`src/rtl/alu_pkg.sv`:
```
// Shared definitions for the 8-bit ALU and its issue stage.
// Holds the opcode map (also used by the ALU itself), the reserved
// opcode range, the data width and the issue FSM state encoding.
package alu_pkg;

  localparam int unsigned ALU_DW = 8;

  localparam logic [3:0] ALU_ADD    = 4'h0;
  localparam logic [3:0] ALU_SUB    = 4'h1;
  localparam logic [3:0] ALU_MUL    = 4'h2;
  localparam logic [3:0] ALU_SHL    = 4'h3;
  localparam logic [3:0] ALU_SHR    = 4'h4;
  localparam logic [3:0] ALU_INC_A  = 4'h5;
  localparam logic [3:0] ALU_INC_B  = 4'h6;
  localparam logic [3:0] ALU_DEC_A  = 4'h7;
  localparam logic [3:0] ALU_DEC_B  = 4'h8;
  localparam logic [3:0] ALU_EQ     = 4'h9;
  localparam logic [3:0] ALU_GT     = 4'hA;
  localparam logic [3:0] ALU_LT     = 4'hB;
  localparam logic [3:0] ALU_RSV_LO = 4'hC;
  localparam logic [3:0] ALU_RSV_HI = 4'hE;
  localparam logic [3:0] ALU_NOP    = 4'hF;

  typedef enum logic {
    ST_IDLE,
    ST_EXEC
  } issue_state_t;

  // True for opcodes that really go through the ALU (not reserved, not NOP).
  function automatic logic is_alu_op(input logic [3:0] op);
    return op < ALU_RSV_LO;
  endfunction

endpackage

```
`src/rtl/alu_operand_regs.sv`:
```
// A/B operand register pair.
//   CLK, RESET   : clock, synchronous active-high reset (both regs -> 0)
//   WR_EN        : write strobe
//   WR_SEL       : 0 = write A, 1 = write B
//   WR_DATA      : value written
//   REG_A, REG_B : current register contents
module alu_operand_regs
  import alu_pkg::*;
(
  input  logic              CLK,
  input  logic              RESET,
  input  logic              WR_EN,
  input  logic              WR_SEL,
  input  logic [ALU_DW-1:0] WR_DATA,
  output logic [ALU_DW-1:0] REG_A,
  output logic [ALU_DW-1:0] REG_B
);

  always_ff @(posedge CLK) begin
    if (RESET) begin
      REG_A <= '0;
      REG_B <= '0;
    end else if (WR_EN) begin
      if (WR_SEL) REG_B <= WR_DATA;
      else        REG_A <= WR_DATA;
    end
  end

endmodule

```
`src/rtl/alu_issue_unit.sv`:
```
// Operand-holding issue stage in front of the 8-bit ALU.
// Accepts load / ALU commands over a valid/ready handshake, drives the
// ALU inputs for issued operations, waits ALU_LATENCY edges and writes
// the ALU result back into A or B.
//   CLK, RESET          : clock, synchronous active-high reset
//   CMD_VALID/CMD_READY : command handshake
//   CMD_LOAD/OP/DST/IMM : command fields
//   ALU_IN_A/B, ALU_OP_CODE, ALU_OUT : ALU connection
//   REG_A, REG_B        : operand registers
//   RESULT              : last captured ALU result
//   DONE                : one-cycle completion pulse
module alu_issue_unit
  import alu_pkg::*;
#(
  parameter int unsigned ALU_LATENCY = 1
) (
  input  logic              CLK,
  input  logic              RESET,
  input  logic              CMD_VALID,
  output logic              CMD_READY,
  input  logic              CMD_LOAD,
  input  logic [3:0]        CMD_OP,
  input  logic              CMD_DST,
  input  logic [ALU_DW-1:0] CMD_IMM,
  output logic [ALU_DW-1:0] ALU_IN_A,
  output logic [ALU_DW-1:0] ALU_IN_B,
  output logic [3:0]        ALU_OP_CODE,
  input  logic [ALU_DW-1:0] ALU_OUT,
  output logic [ALU_DW-1:0] REG_A,
  output logic [ALU_DW-1:0] REG_B,
  output logic [ALU_DW-1:0] RESULT,
  output logic              DONE
);

  localparam int unsigned CW = (ALU_LATENCY < 1) ? 1 : $clog2(ALU_LATENCY + 1);

  issue_state_t      state_q, state_n;
  logic [CW-1:0]     cnt_q;
  logic              dst_q;
  logic              issue, capture, done_n;
  logic              wr_en, wr_sel;
  logic [ALU_DW-1:0] wr_data;

  always_ff @(posedge CLK) begin
    if (RESET) state_q <= ST_IDLE;
    else       state_q <= state_n;
  end

  always_comb begin
    state_n   = state_q;
    CMD_READY = 1'b0;
    issue     = 1'b0;
    capture   = 1'b0;
    done_n    = 1'b0;
    wr_en     = 1'b0;
    wr_sel    = CMD_DST;
    wr_data   = CMD_IMM;
    case (state_q)
      ST_IDLE: begin
        CMD_READY = 1'b1;
        if (CMD_VALID) begin
          if (CMD_LOAD) begin
            wr_en  = 1'b1;
            done_n = 1'b1;
          end else if (is_alu_op(CMD_OP)) begin
            issue   = 1'b1;
            state_n = ST_EXEC;
          end else begin
            done_n = 1'b1;
          end
        end
      end
      ST_EXEC: begin
        if (cnt_q == '0) begin
          capture = 1'b1;
          wr_en   = 1'b1;
          wr_sel  = dst_q;
          wr_data = ALU_OUT;
          done_n  = 1'b1;
          state_n = ST_IDLE;
        end
      end
      default: state_n = ST_IDLE;
    endcase
  end

  always_ff @(posedge CLK) begin
    if (RESET) begin
      cnt_q       <= '0;
      dst_q       <= 1'b0;
      ALU_IN_A    <= '0;
      ALU_IN_B    <= '0;
      ALU_OP_CODE <= ALU_NOP;
      RESULT      <= '0;
      DONE        <= 1'b0;
    end else begin
      DONE <= done_n;
      if (issue) begin
        ALU_IN_A    <= REG_A;
        ALU_IN_B    <= REG_B;
        ALU_OP_CODE <= CMD_OP;
        dst_q       <= CMD_DST;
        cnt_q       <= CW'(ALU_LATENCY);
      end else if (capture) begin
        RESULT      <= ALU_OUT;
        ALU_OP_CODE <= ALU_NOP;
      end else if (state_q == ST_EXEC) begin
        cnt_q <= cnt_q - CW'(1);
      end
    end
  end

  alu_operand_regs u_regs (
    .CLK     (CLK),
    .RESET   (RESET),
    .WR_EN   (wr_en),
    .WR_SEL  (wr_sel),
    .WR_DATA (wr_data),
    .REG_A   (REG_A),
    .REG_B   (REG_B)
  );

endmodule

```
`config.mk`:
```
export PLATFORM = asap7
export DESIGN_NAME = alu_issue_unit
export DESIGN_NICKNAME = d
export VERILOG_FILES = /design/src/rtl/alu_pkg.sv /design/src/rtl/alu_operand_regs.sv /design/src/rtl/alu_issue_unit.sv
export SDC_FILE = /design/constraint.sdc
export NUM_CORES = 1
export LEC_CHECK = 0
export BUFFER_PORTS_ARGS = -buffer_cell BUFx2_ASAP7_75t_R
export CORE_UTILIZATION = 35
export CORNER = WC
export CTS_BUF_LIST = BUFx4_ASAP7_75t_R BUFx8_ASAP7_75t_R
export DETAILED_ROUTE_END_ITERATION = 12
export GPL_TIMING_DRIVEN = 1
export PLACE_DENSITY = 0.65
export SETUP_SLACK_MARGIN = 15.0
export SYNTH_ARGS = -nofsm -noshare
export SYNTH_HDL_FRONTEND = slang
export SYNTH_SLANG_ARGS = --single-unit
```
`constraint.sdc`:
```
# times in ps, capacitances in fF
create_clock -name CLK -period 400 [get_ports CLK]
set_input_delay 20 -clock CLK [delete_from_list [all_inputs] [get_ports CLK]]
set_output_delay 20 -clock CLK [all_outputs]
set_load 0.5 [all_outputs]
```
### Yosys cells after proc, flatten, opt, wreduce, memory -nomap -nowiden

Index checks and enable logic that the tools add are counted.

| word-level totals | value |
|---|---|
| register bits | 48 |
| output and inout port bits | 46 |
| logic and storage cells | 47 |

| cells by class | value |
|---|---|
| $add $sub $neg | 1 |
| magnitude comparators | 1 |
| eq/ne operators | 1 |
| multiplexer cells | 25 |
| bitwise logic cells | 3 |
| reduce and logical (&&, ||, !) cells | 6 |

Operators by type and width:

| operator | count |
|---|---|
| 1-bit two-way mux | 18 |
| 8-bit two-way mux | 2 |
| 4-bit two-way mux | 2 |
| 2-bit AND reduction | 4 |
| 1-bit one-hot mux with 2 select lines | 3 |
| 4-bit < comparator, second input constant | 1 |
| 2-bit nonzero test | 2 |
| 1-bit NOT | 3 |
| 2-bit inequality test, second input constant | 1 |
| 1-bit subtractor, second input constant | 1 |

### Longest topological paths before layout

Gate-level depths: netlist (run 1).

| logic depth | value |
|---|---|
| depth after elaboration | 7 |
| depth in mapped cells | 6 |
| depth with buffers taken out | 4 |

### Modules after synthesis

A second synthesis (run 1) with hierarchy kept.

| unflattened totals | value |
|---|---|
| cell total of the unflattened synthesis | 282 |
| area, all modules | 34.992 um^2 |

By module, submodules not included:

| module | times used | cells an instance | area each (um^2) | seq. area each (um^2) |
|---|---|---|---|---|
| alu_issue_unit | 1 | 194 | 24.188 | 9.331 |
| alu_operand_regs | 1 | 88 | 10.804 | 4.666 |

### Worst setup path before layout (run 1)

OpenSTA, ideal clock, no wires.

| timing path | value |
|---|---|
| path kind | register to register |
| start | register state_q |
| end | register u_regs.REG_B[6] |
| arrival time | 345.2 ps |
| data required time | 373.2 ps |
| path slack | 28.0 ps |
| stages on the path, launching flop included | 7 |
| clock period less this slack | 372.0 ps |
| path through | DFFHQNx1 AND4x2 AOI21x1 BUFx6f NAND2x1 OA211x2 BUFx6f |

| on the way | value |
|---|---|
| word-level cells in the longest chain between the ends | 3 |

RTL lines:

| item | line | RTL |
|---|---|---|
| start: declaration | alu_issue_unit.sv:37 | `issue_state_t state_q, state_n;` |
| start signal: assignment | alu_issue_unit.sv:46 | `else state_q <= state_n;` |
| 1-bit NOT | - |  |
| 1-bit one-hot mux with 2 select lines | alu_issue_unit.sv:58 | `case (state_q)` |
| 2-bit AND reduction (no source line) | - |  |
| end signal: assignment | alu_operand_regs.sv:22 | `REG_B <= '0;` |
| end signal: assignment | alu_operand_regs.sv:24 | `if (WR_SEL) REG_B <= WR_DATA;` |
| end: declaration | alu_operand_regs.sv:16 | `output logic [ALU_DW-1:0] REG_B` |

Parallel ways exist; a longest one is shown, timed or not.
A chain may end at the register's enable or synchronous reset.

### Worst setup path in the final report (run 1)

| timing path | value |
|---|---|
| start | register state_q |
| end | register ALU_IN_A[2] |

| on the way | value |
|---|---|
| word-level cells in the longest chain between the ends | 1 |

RTL lines:

| item | line | RTL |
|---|---|---|
| 1-bit two-way mux | alu_issue_unit.sv:58 |  |
| end signal: assignment | alu_issue_unit.sv:91 | `ALU_IN_A <= '0;` |
| end signal: assignment | alu_issue_unit.sv:99 | `ALU_IN_A <= REG_A;` |
| end: declaration | alu_issue_unit.sv:25 | `output logic [ALU_DW-1:0] ALU_IN_A,` |

No other way between the ends.

==> results.md, run 1 <==
Status:
- The flow ran to the end, and the final reports show no timing, DRC or antenna violations.

Pwr:
- The worst-case IR drop observed on VDD is 0.00173 V.
- Dividing total power by cell area gives a power density of a little under 6000 nW/um^2.
- In this run the static leakage power is 500 nW.
- The sum of internal, switching and leakage power is 0.000226 W.

Clocking:
- The root cell of the clock tree is BUFx4_ASAP7_75t_R.
- The CTS H-tree depth is 2.
- The number of buffers created by CTS is 5.
- The clock tree from TritonCTS is built.
- The tree built by TritonCTS fans out to 48 sinks.
- The post-CTS repair timing setup buffer count is 0.
- The clock reaches the later pin of the worst-skew pair after 84 ps.
- The clock-pin slew on the worst setup and hold paths is 43 ps.
- The maximum count of clock buffers along a single path is 2.

Synth:
- The number of different library cells in the post-synthesis netlist is 21.
- The most used flip-flop cell after synthesis is DFFHQNx1_ASAP7_75t_R.
- The Yosys warning count is 1.
- The post-synthesis cell area is 33.2 um^2.
- The register area share after synthesis is 0.421.
- The portion of synthesized cell area occupied by the leading cell type is 0.421.
- Counting flops and latches in the post-synthesis netlist gives 48.
- The dominant combinational cell family by area after synthesis is buffers and inverters.
- Ranked by total cell area, the synthesized netlist is headed by DFFHQNx1_ASAP7_75t_R, OA211x2_ASAP7_75t_R, NAND2x1_ASAP7_75t_R, BUFx2_ASAP7_75t_R, INVx1_ASAP7_75t_R.
- The compound-gate portion of the synthesized area came to 0.189.
- The post-synthesis share of cell area spent on xor and xnor gates is 0.
- The mean post-synth cell area is 0.123 um^2.
- The post-synthesis adder-cell area fraction is 0.
- The synthesized net count is 296.
- The async set-or-reset flop fraction in the synthesized netlist is 0.
- The simple-gate share of the synthesized area is 0.189.
- The cell count after synthesis is 271.
- Summed over all instances, the cell type with the most area after synthesis is DFFHQNx1_ASAP7_75t_R.
- In the synthesized netlist, the cells that appear most often are DFFHQNx1_ASAP7_75t_R, INVx1_ASAP7_75t_R, OA211x2_ASAP7_75t_R.

Global routing:
- The first global-routing pass estimated between 1 and 1.5 mm of wire.
- Entering global routing, the biggest net connects 44 pins.
- The overflow left after global routing is 0.
- The global-route total usage across every layer is 0.0571.
- The number of global-route vias before repair is 2113.

Detailed routing:
- The routed length per instance is 1.61 um.
- The number of remaining DRC errors is 0.
- The iteration count of the initial detailed-routing pass is 2.
- For this block, the routed nets add up to ~630 um of wire.
- Summing over every cut layer, the via total after detailed routing is roughly 2200.
- The number of violations reported at the end of detailed-routing iteration 0 is between 40 and 50.
- The antenna violation net count after detailed routing is 0.
- Using the TritonRoute via totals, the vias-per-cell ratio works out to ~5.7.

Min path:
- The tightest min-delay check is of the in2reg type.

Worst setup path:
- Along the worst path, the maximum fanout reaches 19.
- The required time at the endpoint of the critical path is 463 ps.
- The critical path contains buffers and inverters numbering 2 combined.
- Among cell families on the critical path, the largest total delay comes from buffers and inverters.
- The signal on the critical path passes through INVx3, OR3x1, BUFx2, NAND2x1, OA211x2.
- The worst setup path is launched from a register.
- Data arrives at the worst endpoint at ~430 ps.
- The cell with the biggest individual delay on the critical path is DFFHQNx1_ASAP7_75t_R.
- The type of the setup path with the least slack is reg2reg.
- The delay of the slowest cell on the worst path is 106 ps.
- STA classifies the critical path endpoint as a register.

Die:
- The total core area is between 90 and 100 um^2.
- The total die area is 138 um^2.
- The die width is 11.7 um.
- The boundary pin count is around 70.
- The number of cell rows is 35.
- The y dimension of the die is between 10 and 15 um.
- The initial core utilization is 0.364.

Cells and area:
- The layout overhead on the synthesized area is 15.4%.
- The repair_antennas step left the layout with diodes totalling 0.
- The final layout contains 346 nets.
- The proportion of layout cells with a drive suffix above 1 is 0.516.

Run:
- The reported max-cap violation count is 0.

Timing:
- The post-layout minimum cycle time is 364 ps.
- The highest clock rate is 2750 MHz.
- For the pin with the worst max-slew slack, the measured transition is 202 ps.
- The final total negative setup slack is 0 ps.
- Setup repair after global routing left no endpoint under its margin.
- The fraction of the cycle the final worst path needs is 0.910.
- The headroom to the max-slew limit is 0.370.
- The final setup violation count is 0.
- The final number of hold-violating endpoints came to 0.
- Between clock sinks in the finished design, the worst skew comes to approximately 5.5 ps.
- The count of pins over their slew limit is 0.

Placed design:
- Summed over all nets, the half-perimeter wirelength after detailed placement is 481 um.
- The count of buffers added on input and output ports is 70.
- The placer congestion estimate is 0.511.
-- cell usage in the layout, fill, tap and decap left out, drive strengths merged --
| cell | netlist | routed |
|---|---|---|
| OR3 | 13 | 13 |
| INV | 49 | 52 |
| NOR3 | 1 | 1 |
| OR2 | 4 | 4 |
| AND2 | 9 | 9 |
| AO21 | 13 | 13 |
| NOR2 | 4 | 4 |
| AND4 | 2 | 2 |
| BUF | 47 | 95 |
| OA211 | 33 | 33 |
| AND3 | 10 | 10 |
| NAND2 | 26 | 26 |
| AOI21 | 1 | 1 |
| OA21 | 11 | 11 |
| DFFHQN | 48 | 48 |
-- routing by layer --
layer  vias to the layer above  wire [um]  track usage
M7                           -          0            0
M6                           0          0            0
M5                           0         29       0.0230
M4                          37         64       0.0243
M3                         140        282        0.104
M2                        1130        256        0.130
M1                         934          -            -
-- area by class of cell --
cell class	count	area (um^2)
clock inverters	3	0.277
inverters	49	2.19
clock buffers	5	0.510
multi-input cells	127	12.7
repair buffers	90	6.63
flip-flops and latches	48	14.0
fillers	498	53.0
well taps	70	2.04
-- worst paths after layout --
path                     to  slack, ps  depth (start not counted)         from
max             ALU_IN_A[2]         36                          5      state_q
min reg2reg     ALU_IN_B[6]        113                          2  ALU_IN_B[6]
max reg2reg     ALU_IN_A[2]         36                          5      state_q
min          ALU_OP_CODE[2]          4                          3    CMD_OP[2]
-- sequential cells by signal, summed over array words and instances (netlist names), 4 cells and up --
name / cells
u_regs.REG_A: 8
ALU_IN_A: 8
u_regs.REG_B: 8
ALU_IN_B: 8
RESULT: 8
ALU_OP_CODE: 4
-- repair_timing --
action                                  4_1_cts  5_1_grt
endpoints found under the hold margin        15        0
gates resized for setup                       0        3
endpoints found under the setup margin        0       10
hold buffers                                 16        0
-- power by group --
group | switching, W | total, W | internal (W) | leakage [nW]
logic | 0.0000176 | 0.0000412 | 0.0000232 | 356
clock network | 0.0000386 | 0.0000599 | 0.0000213 | 12.8
registers | 0.00000396 | 0.000125 | 0.000120 | 131
total | 0.0000602 | 0.000226 | 0.000165 | 500
-- through the flow --
stage                     std cells  worst slack, ps  area, um^2   util  hold slack [ps]
after detailed placement        368             23.2        36.3  0.397             59.5
after floorplan                 271             28.0        33.2      -             14.9
after global placement          368             23.9        36.3  0.397             59.1
final                           392             35.9        38.3  0.420             3.93
after global routing            392             19.2        38.3  0.420            0.311
after CTS                       392             15.9        38.2  0.418             2.02
-- worst reg2reg max path, stage delays in order, from the launching register on --
cell                  delay, ps
DFFHQNx1_ASAP7_75t_R        106
INVx3_ASAP7_75t_R            46
OR3x1_ASAP7_75t_R            53
BUFx2_ASAP7_75t_R            64
NAND2x1_ASAP7_75t_R          33
OA211x2_ASAP7_75t_R          42
-- cells by family (layout without fill, tap and decap cells) --
| logic type | after synthesis | in the layout |
|---|---|---|
| AO/OA/AOI/OAI | 58 | 58 |
| buffers and inverters | 96 | 147 |
| flip-flops | 48 | 48 |
| AND/OR/NAND/NOR | 69 | 69 |
(Power assumes the default switching activity.)
==> inputs of run 2 (changes only) <==
Settings changed: ABC_AREA from default to 1.
==> run 2 against run 1 <==
Maximum frequency increased by 0.16%. Combinational power increased by 19%. Via count increased by 9.6%. Sequential share of layout area decreased by 4.7 points. Non-clock buffer count increased by 9. Clock power decreased by 9.5%. Clock-buffer cell count unchanged. Worst hold slack improved by 0.41 ps. Critical endpoint is now u_regs.REG_A[1]. Largest power group unchanged.
==> results.md, run 2 <==
Clocking:
- The number of buffers created by CTS is 5 (unchanged).
- The number of sinks handled by clock tree synthesis is 48 (unchanged).
- The clock insertion delay at the later pin of the skew report is 82 ps (was 84 ps).
- The clock tree from TritonCTS was built (unchanged).
- The clock-pin slew on the worst setup and hold paths was 38 ps (was 43 ps).
- The CTS H-tree depth was 2 (unchanged).
- The maximum count of clock buffers along a single path is 2 (unchanged).
- The root cell of the clock tree is BUFx4_ASAP7_75t_R (unchanged).
- The count of cells resized by post-cts repair is 0 (unchanged).

Synth:
- The cell count after synthesis was 269 (was 271).
- The async set-or-reset flop fraction in the synthesized netlist is 0 (unchanged).
- The register area share after synthesis is 0.391 (was 0.421).
- The post-synthesis cell area is 35.8 um^2 (was 33.2 um^2).
- The mean post-synth cell area is 0.133 um^2 (was 0.123 um^2).
- The cell type with the largest total area after synthesis was DFFHQNx1_ASAP7_75t_R (unchanged).
- The Yosys warning count was 1 (unchanged).
- Largest cells by area after synthesis: DFFHQNx1_ASAP7_75t_R, AOI21x1_ASAP7_75t_R, NAND3x1_ASAP7_75t_R, OAI21x1_ASAP7_75t_R, INVx1_ASAP7_75t_R (was DFFHQNx1_ASAP7_75t_R, OA211x2_ASAP7_75t_R, NAND2x1_ASAP7_75t_R, BUFx2_ASAP7_75t_R, INVx1_ASAP7_75t_R).
- The dominant register cell in the synthesized netlist is DFFHQNx1_ASAP7_75t_R (unchanged).
- The number of different library cells in the post-synthesis netlist is 17 (was 21).
- The synthesized net count came to 294 (was 296).
- The flop and latch count out of synthesis is 48 (unchanged).
- Most used standard cells in the synthesized netlist: INVx1_ASAP7_75t_R, DFFHQNx1_ASAP7_75t_R, AOI21x1_ASAP7_75t_R (was DFFHQNx1_ASAP7_75t_R, INVx1_ASAP7_75t_R, OA211x2_ASAP7_75t_R).
- The portion of synthesized cell area occupied by the leading cell type came to 0.391 (was 0.421).
- By instance count, the leading cell after synthesis is INVx1_ASAP7_75t_R.

Worst setup path:
- The worst reg-to-reg setup slack is 36 ps (about the same).
- The largest fanout of any net on the critical path is 17 (was 19).
- The endpoint of the most critical register-to-register path is u_regs.REG_A[1] (was ALU_IN_A[2]).
- The origin of the worst setup path is state_q (unchanged).
- The required time at the endpoint of the critical path is 458 ps (was 463 ps).
- The critical register-to-register path startpoint was state_q (unchanged).
- The type of the setup path with the least slack is reg2reg (unchanged).
- The kind of start point of the critical path is a register (unchanged).
- The length in cells of the worst reg-to-reg path was 8 (was 5).
- The arrival time at the worst endpoint is 422 ps (was 427 ps).
- The destination of the critical timing path is u_regs.REG_A[1] (was ALU_IN_A[2]).
- The endpoint class of the critical path is a register (unchanged).

Placed design:
- The final HPWL from detailed placement is 538 um (was 481 um).
- The placer congestion estimate is 0.502 (was 0.511).
- The post-placement worst setup slack came to 22.1 ps (was 23.2 ps).
- The count of buffers from port buffering is 70 (unchanged).

Timing:
- The final number of hold-violating endpoints was 0 (unchanged).
- The highest clock rate came to 2750 MHz (about the same).
- The worst clock skew is 4.16 ps (was 5.48 ps).
- The final total negative setup slack is 0 ps (unchanged).
- The headroom to the max-slew limit is 0.332 (was 0.370).
- Unrepaired setup endpoints after global routing: false (unchanged).
- The transition time of the tightest slew-check pin was 214 ps (was 202 ps).
- The fraction of the cycle the final worst path needs is 0.909 (was 0.910).
- The count of pins over their slew limit is 0 (unchanged).
- The post-layout minimum cycle time is 364 ps (about the same).
- The final setup violation count is 0 (unchanged).
- The slack of the critical path was 36.5 ps (was 35.9 ps).

Pwr:
- The power density over cell area is 5120 nW/um^2 (was 5880 nW/um^2).
- The static leakage is 516 nW (was 500 nW).
- The largest voltage drop on the vdd net is 0.00144 V (was 0.00173 V).

Min path:
- The cell depth of the worst min-delay path came to 4 (was 3).
- The type of the worst min-delay path is in2reg (unchanged).

Cells and area:
- The final design utilization was 0.439 (was 0.420).
- The proportion of layout cells with a drive suffix above 1 is 0.324 (was 0.516).
- The most frequent standard cell in the layout excluding fill and tap cells was BUFx2_ASAP7_75t_R (unchanged).
- The layout overhead on the synthesized area came to 23.0% (was 15.4%).
- The count of filler cells inserted in the layout came to 545 (was 498).
- The number of antenna cells inserted came to 0 (unchanged).
- Commonest non-fill, non-tap cells in the layout: BUFx2_ASAP7_75t_R, INVx1_ASAP7_75t_R, DFFHQNx1_ASAP7_75t_R (was BUFx2_ASAP7_75t_R, DFFHQNx1_ASAP7_75t_R, INVx1_ASAP7_75t_R).
- The post-layout net count is 383 (was 346).

Global routing:
- The global-route total usage across every layer is 0.0609 (was 0.0571).
- The M4 usage was 0.0276 (was 0.0243).
- The M3 track demand over resource came to 0.105 (was 0.104).
- The maximum number of pins on one net before global-route repair is 32 (was 44).
- The M2 usage is 0.143 (was 0.130).
- The overflow left after global routing is 0 (unchanged).
- The most congested layer reported by global routing is M2 (unchanged).
- The global-route wire length before repair is 1.16 mm (was 1.01 mm).
- The number of global-route vias before repair is 2412 (was 2113).

Die:
- The die width is 12.1 um (was 11.7 um).
- The y dimension of the die is 12.1 um (was 11.7 um).
- The total core area is 100 um^2 (was 91.3 um^2).
- The boundary pin count is 71 (unchanged).
- The number of cell rows is 37 (was 35).
- The initial core utilization is 0.357 (was 0.364).
- The total die area was 147 um^2 (was 138 um^2).

Detailed routing:
- The iteration count of the initial detailed-routing pass is 3 (was 2).
- The number of violations reported at the end of detailed-routing iteration 0 is 30 (was 45).
- The routed length per instance is 1.62 um (was 1.61 um).
- The antenna violation net count after detailed routing is 0 (unchanged).
- The overall via count from detail_route is 2457 (was 2241).
- The detail-routed via count per cell is 5.69 (was 5.72).
- The number of remaining DRC errors is 0 (unchanged).
- The final routed wirelength across all metal layers was 699 um (was 632 um).

Status:
- Result of the run: finished, final reports clean (unchanged).

Run:
- The reported max-cap violation count is 0 (unchanged).
[run 2: cell types whose count changed after synthesis, sizes merged, moves of 8 or more]
cell   delta
AND2      -9
AOI21    +41
BUF      -30
NAND3    +24
OA21      -8
OA211    -33
OAI21    +33
OR3      -13
[run 2: per-stage QoR]
stage	cell area [um^2]	total power, W	instances	hold WS [ps]
final	44.1	0.000226	432	4.34
after global placement	42.1	0.000174	407	59.7
after detailed placement	42.1	0.000175	407	60.7
after global routing	44.1	0.000234	432	2.46
after floorplan	35.8	0.000163	269	31.9
after CTS	44.1	0.000228	432	1.92
[run 2: power by group]
part | leakage, nW | internal (W) | total [W] | switching [W]
logic | 376 | 0.0000198 | 0.0000489 | 0.0000288
registers | 129 | 0.000119 | 0.000122 | 0.00000322
clock network | 10.4 | 0.0000193 | 0.0000542 | 0.0000348
total | 516 | 0.000158 | 0.000226 | 0.0000668
[run 2: cell families (layout without fill, tap and decap cells)]
group	count (synthesis)	in the layout	share of synthesized area
AOI/OAI and AO/OA	95	95	0.294
buffers and inverters	72	161	0.130
and+or+nand+nor	54	54	0.186
DFF	48	48	0.391
[run 2: metal layers]
layer | wire [um] | up-vias
M1 | - | 1034
M2 | 293 | 1268
M3 | 303 | 117
M4 | 67 | 38
M5 | 34 | 0
M6 | 0 | 0
M7 | 0 | -
[run 2: critical path: stages, from the launching register on]
cell and delay (ps):
DFFHQNx1_ASAP7_75t_R 90, BUFx6f_ASAP7_75t_R 39, INVx8_ASAP7_75t_R 19, NAND2x2_ASAP7_75t_R 32, OAI21x1_ASAP7_75t_R 28, BUFx6f_ASAP7_75t_R 50, INVx8_ASAP7_75t_R 33, OAI21x1_ASAP7_75t_R 22
AOI21x1_ASAP7_75t_R 19
[run 2: worst min path at each step]
stage,start,endpoint,slack [ps]
2_1_floorplan,CMD_OP[0],ALU_OP_CODE[0],32
3_3_place_gp,CMD_OP[0],ALU_OP_CODE[0],60
3_5_place_dp,CMD_OP[1],ALU_OP_CODE[1],61
4_1_cts,CMD_DST,dst_q,2
5_1_grt,CMD_DST,dst_q,2
6_report,CMD_DST,dst_q,4
[run 2: area by class of cell]
type / instances / area [um^2] / area share
clock buffers: 5 / 0.510 / 0.0116
clock inverters: 2 / 0.146 / 0.00331
inverters: 55 / 2.64 / 0.0599
multi-input cells: 149 / 17.2 / 0.390
flip-flops and latches: 48 / 14.0 / 0.318
well taps: 74 / 2.16 / 0.0490
repair buffers: 99 / 7.44 / 0.169
[run 2: repair_timing]
item,4_1_cts,5_1_grt
hold buffers,17,0
setup endpoints to repair,1,0
setup buffers,1,0
hold endpoints to repair,13,0
==> inputs of run 3 (changes only) <==
==> constraint.sdc (replaced) <==
# times in ps, capacitances in fF
create_clock -name CLK -period 400 [get_ports CLK]
set_input_delay 40 -clock CLK [delete_from_list [all_inputs] [get_ports CLK]]
set_output_delay 40 -clock CLK [all_outputs]
set_load 0.5 [all_outputs]
==> run 3 against run 2 <==
Flip-flop and latch count stayed put. Global-route usage is 0.063 points higher. Die area stayed put. Clock power is 19% higher. Worst setup slack better by 1.1 ps. Largest cell class unchanged. Largest power group unchanged.
==> results.md, run 3 (synthesis results as in run 2) <==
Status:
- Result of the run: finished, final reports clean (unchanged).

Placed design:
- The placer congestion estimate was 0.502 (about the same).
- The final HPWL from detailed placement came to 554 um (was 538 um).
- The post-placement worst setup slack is 26.0 ps (was 22.1 ps).
- The count of buffers from port buffering was 70 (unchanged).

Timing:
- The headroom to the max-slew limit is 0.413 (was 0.332).
- The final hold slack came to 3.48 ps (was 4.34 ps).
- The worst clock skew was 4.65 ps (was 4.16 ps).
- The final setup violation count was 0 (unchanged).
- The transition time of the tightest slew-check pin is 188 ps (was 214 ps).
- Unrepaired setup endpoints after global routing: false (unchanged).
- The count of pins over their slew limit is 0 (unchanged).
- The final total negative setup slack is 0 ps (unchanged).
- The highest clock rate is 2760 MHz (was 2750 MHz).
- The post-layout minimum cycle time is 362 ps (was 364 ps).
- The fraction of the cycle the final worst path needs was 0.906 (was 0.909).
- The final number of hold-violating endpoints was 0 (unchanged).
- The slack of the critical path is 37.6 ps (was 36.5 ps).

Cells and area:
- The final design utilization came to 0.438 (was 0.439).
- The count of filler cells inserted in the layout is 557 (was 545).
- The number of antenna cells inserted is 0 (unchanged).
- The most frequent standard cell in the layout excluding fill and tap cells is BUFx2_ASAP7_75t_R (unchanged).
- The layout overhead on the synthesized area was 22.6% (was 23.0%).
- The post-layout net count is 378 (was 383).
- The proportion of layout cells with a drive suffix above 1 is 0.316 (was 0.324).
- Commonest non-fill, non-tap cells in the layout: BUFx2_ASAP7_75t_R, INVx1_ASAP7_75t_R, DFFHQNx1_ASAP7_75t_R (unchanged).

Pwr:
- The largest voltage drop on the vdd net was 0.00169 V (was 0.00144 V).
- The power density over cell area is 5360 nW/um^2 (was 5120 nW/um^2).
- The static leakage is 516 nW (about the same).
- The sum of internal, switching and leakage power is 0.000236 W (was 0.000226 W).

Detailed routing:
- The antenna violation net count after detailed routing is 0 (unchanged).
- The number of violations reported at the end of detailed-routing iteration 0 was 51 (was 30).
- The wire length on M2 was 299 um (was 293 um).
- The iteration count of the initial detailed-routing pass came to 2 (was 3).
- The wire length on M4 was 54 um (was 67 um).
- The total length of routed M3 wires was 320 um (was 303 um).
- The detail-routed via count per cell is 5.70 (was 5.69).
- The final routed wirelength across all metal layers came to 711 um (was 699 um).
- The routed length per instance is 1.66 um (was 1.62 um).
- The overall via count from detail_route is 2439 (was 2457).
- The number of remaining DRC errors was 0 (unchanged).

Clocking:
- The clock insertion delay at the later pin of the skew report is 83 ps (was 82 ps).
- The clock tree from TritonCTS was built (unchanged).
- The number of sinks handled by clock tree synthesis is 48 (unchanged).
- The root cell of the clock tree is BUFx4_ASAP7_75t_R (unchanged).
- The clock-pin slew on the worst setup and hold paths is 39 ps (was 38 ps).
- The CTS H-tree depth is 2 (unchanged).
- The maximum count of clock buffers along a single path was 2 (unchanged).
- The number of buffers created by CTS is 5 (unchanged).

Worst setup path:
- The cell class contributing the biggest share of worst-path delay is buffers and inverters (unchanged).
- The arrival time at the worst endpoint is 421 ps (was 422 ps).
- The endpoint class of the critical path is a register (unchanged).
- The cell with the biggest individual delay on the critical path is DFFHQNx1_ASAP7_75t_R (unchanged).
- The delay of the slowest cell on the worst path is 92 ps (was 90 ps).
- The worst reg-to-reg setup slack is 38 ps (was 36 ps).
- The kind of start point of the critical path is a register (unchanged).
- Chain of cells forming the critical path: BUFx6f, INVx8, NAND2x2, OAI21x1, BUFx6f, INVx8, OAI21x1, AOI21x1 (unchanged).
- The required time at the endpoint of the critical path is 459 ps (was 458 ps).
- The buffering stage count on the worst path with inverters included is 4 (unchanged).
- The type of the setup path with the least slack is reg2reg (unchanged).
- The largest fanout of any net on the critical path came to 17 (unchanged).

Global routing:
- The maximum number of pins on one net before global-route repair came to 29 (was 32).
- The M3 track demand over resource is 0.109 (was 0.105).
- The most congested layer reported by global routing is M2 (unchanged).
- The M4 usage is 0.0240 (was 0.0276).
- The global-route total usage across every layer is 0.0615 (was 0.0609).
- The overflow left after global routing is 0 (unchanged).
- The M2 usage was 0.144 (was 0.143).
- The global-route wire length before repair is 1.16 mm (about the same).
- The number of global-route vias before repair is 2402 (was 2412).

Run:
- The reported max-cap violation count is 0 (unchanged).

Die:
- The boundary pin count is 71 (unchanged).
- The y dimension of the die came to 12.1 um (unchanged).
- The total die area came to 147 um^2 (unchanged).
- The die width came to 12.1 um (unchanged).
- The initial core utilization came to 0.357 (unchanged).
- The number of cell rows is 37 (unchanged).
- The total core area is 100 um^2 (unchanged).

Min path:
- The type of the worst min-delay path is in2reg (unchanged).
[run 3: cell types whose count changed in the layout (fill, tap and decap cells not counted), sizes merged]
cell	change
BUF	-3
INV	-1
[run 3: per-layer routing]
layer	share of wire	vias to the layer above
M1	-	1025
M7	0	-
M5	0.051	0
M6	0	0
M3	0.45	112
M2	0.42	1263
M4	0.076	39
[run 3: final timing paths]
check	startpoint	endpoint	cells past startpoint
setup / recovery	state_q	u_regs.REG_A[1]	8
setup reg to reg	state_q	u_regs.REG_A[1]	8
hold reg to reg	u_regs.REG_A[7]	ALU_IN_A[7]	1
hold / removal	ALU_OUT[2]	RESULT[2]	3
[run 3: what timing repair did]
item | 4_1_cts | 5_1_grt
gates resized for setup | 0 | 0
endpoints found under the setup margin | 0 | 16
hold buffers | 11 | 0
setup buffers | 0 | 1
hold endpoints to repair | 11 | 0
[run 3: worst reg2reg max path, stage by stage (launching register included)]
cell                  delay (ps)
DFFHQNx1_ASAP7_75t_R          92
BUFx6f_ASAP7_75t_R            39
INVx8_ASAP7_75t_R             20
NAND2x2_ASAP7_75t_R           31
OAI21x1_ASAP7_75t_R           27
BUFx6f_ASAP7_75t_R            48
INVx8_ASAP7_75t_R             33
OAI21x1_ASAP7_75t_R           30
AOI21x1_ASAP7_75t_R           19
[run 3: layout make-up]
type	count	area [um^2]	area share
multi-input cells	149	17.2	0.391
flip-flops and latches	48	14.0	0.319
repair buffers	94	7.09	0.161
inverters	55	2.64	0.0601
well taps	74	2.16	0.0491
clock buffers	7	0.787	0.0179
clock inverters	1	0.0875	0.00199
[run 3: power by group]
group	internal (W)	leakage, nW	switching (W)	total [W]
Clock	0.0000288	14.6	0.0000359	0.0000647
Sequential	0.000119	129	0.00000326	0.000122
Combinational	0.0000193	372	0.0000287	0.0000484
Total	0.000167	516	0.0000679	0.000236
[run 3: stage by stage]
stage	cells	area, um^2
after floorplan	269	35.8
after global placement	408	42.2
after detailed placement	408	42.2
after CTS	427	43.9
after global routing	428	43.9
final	428	43.9
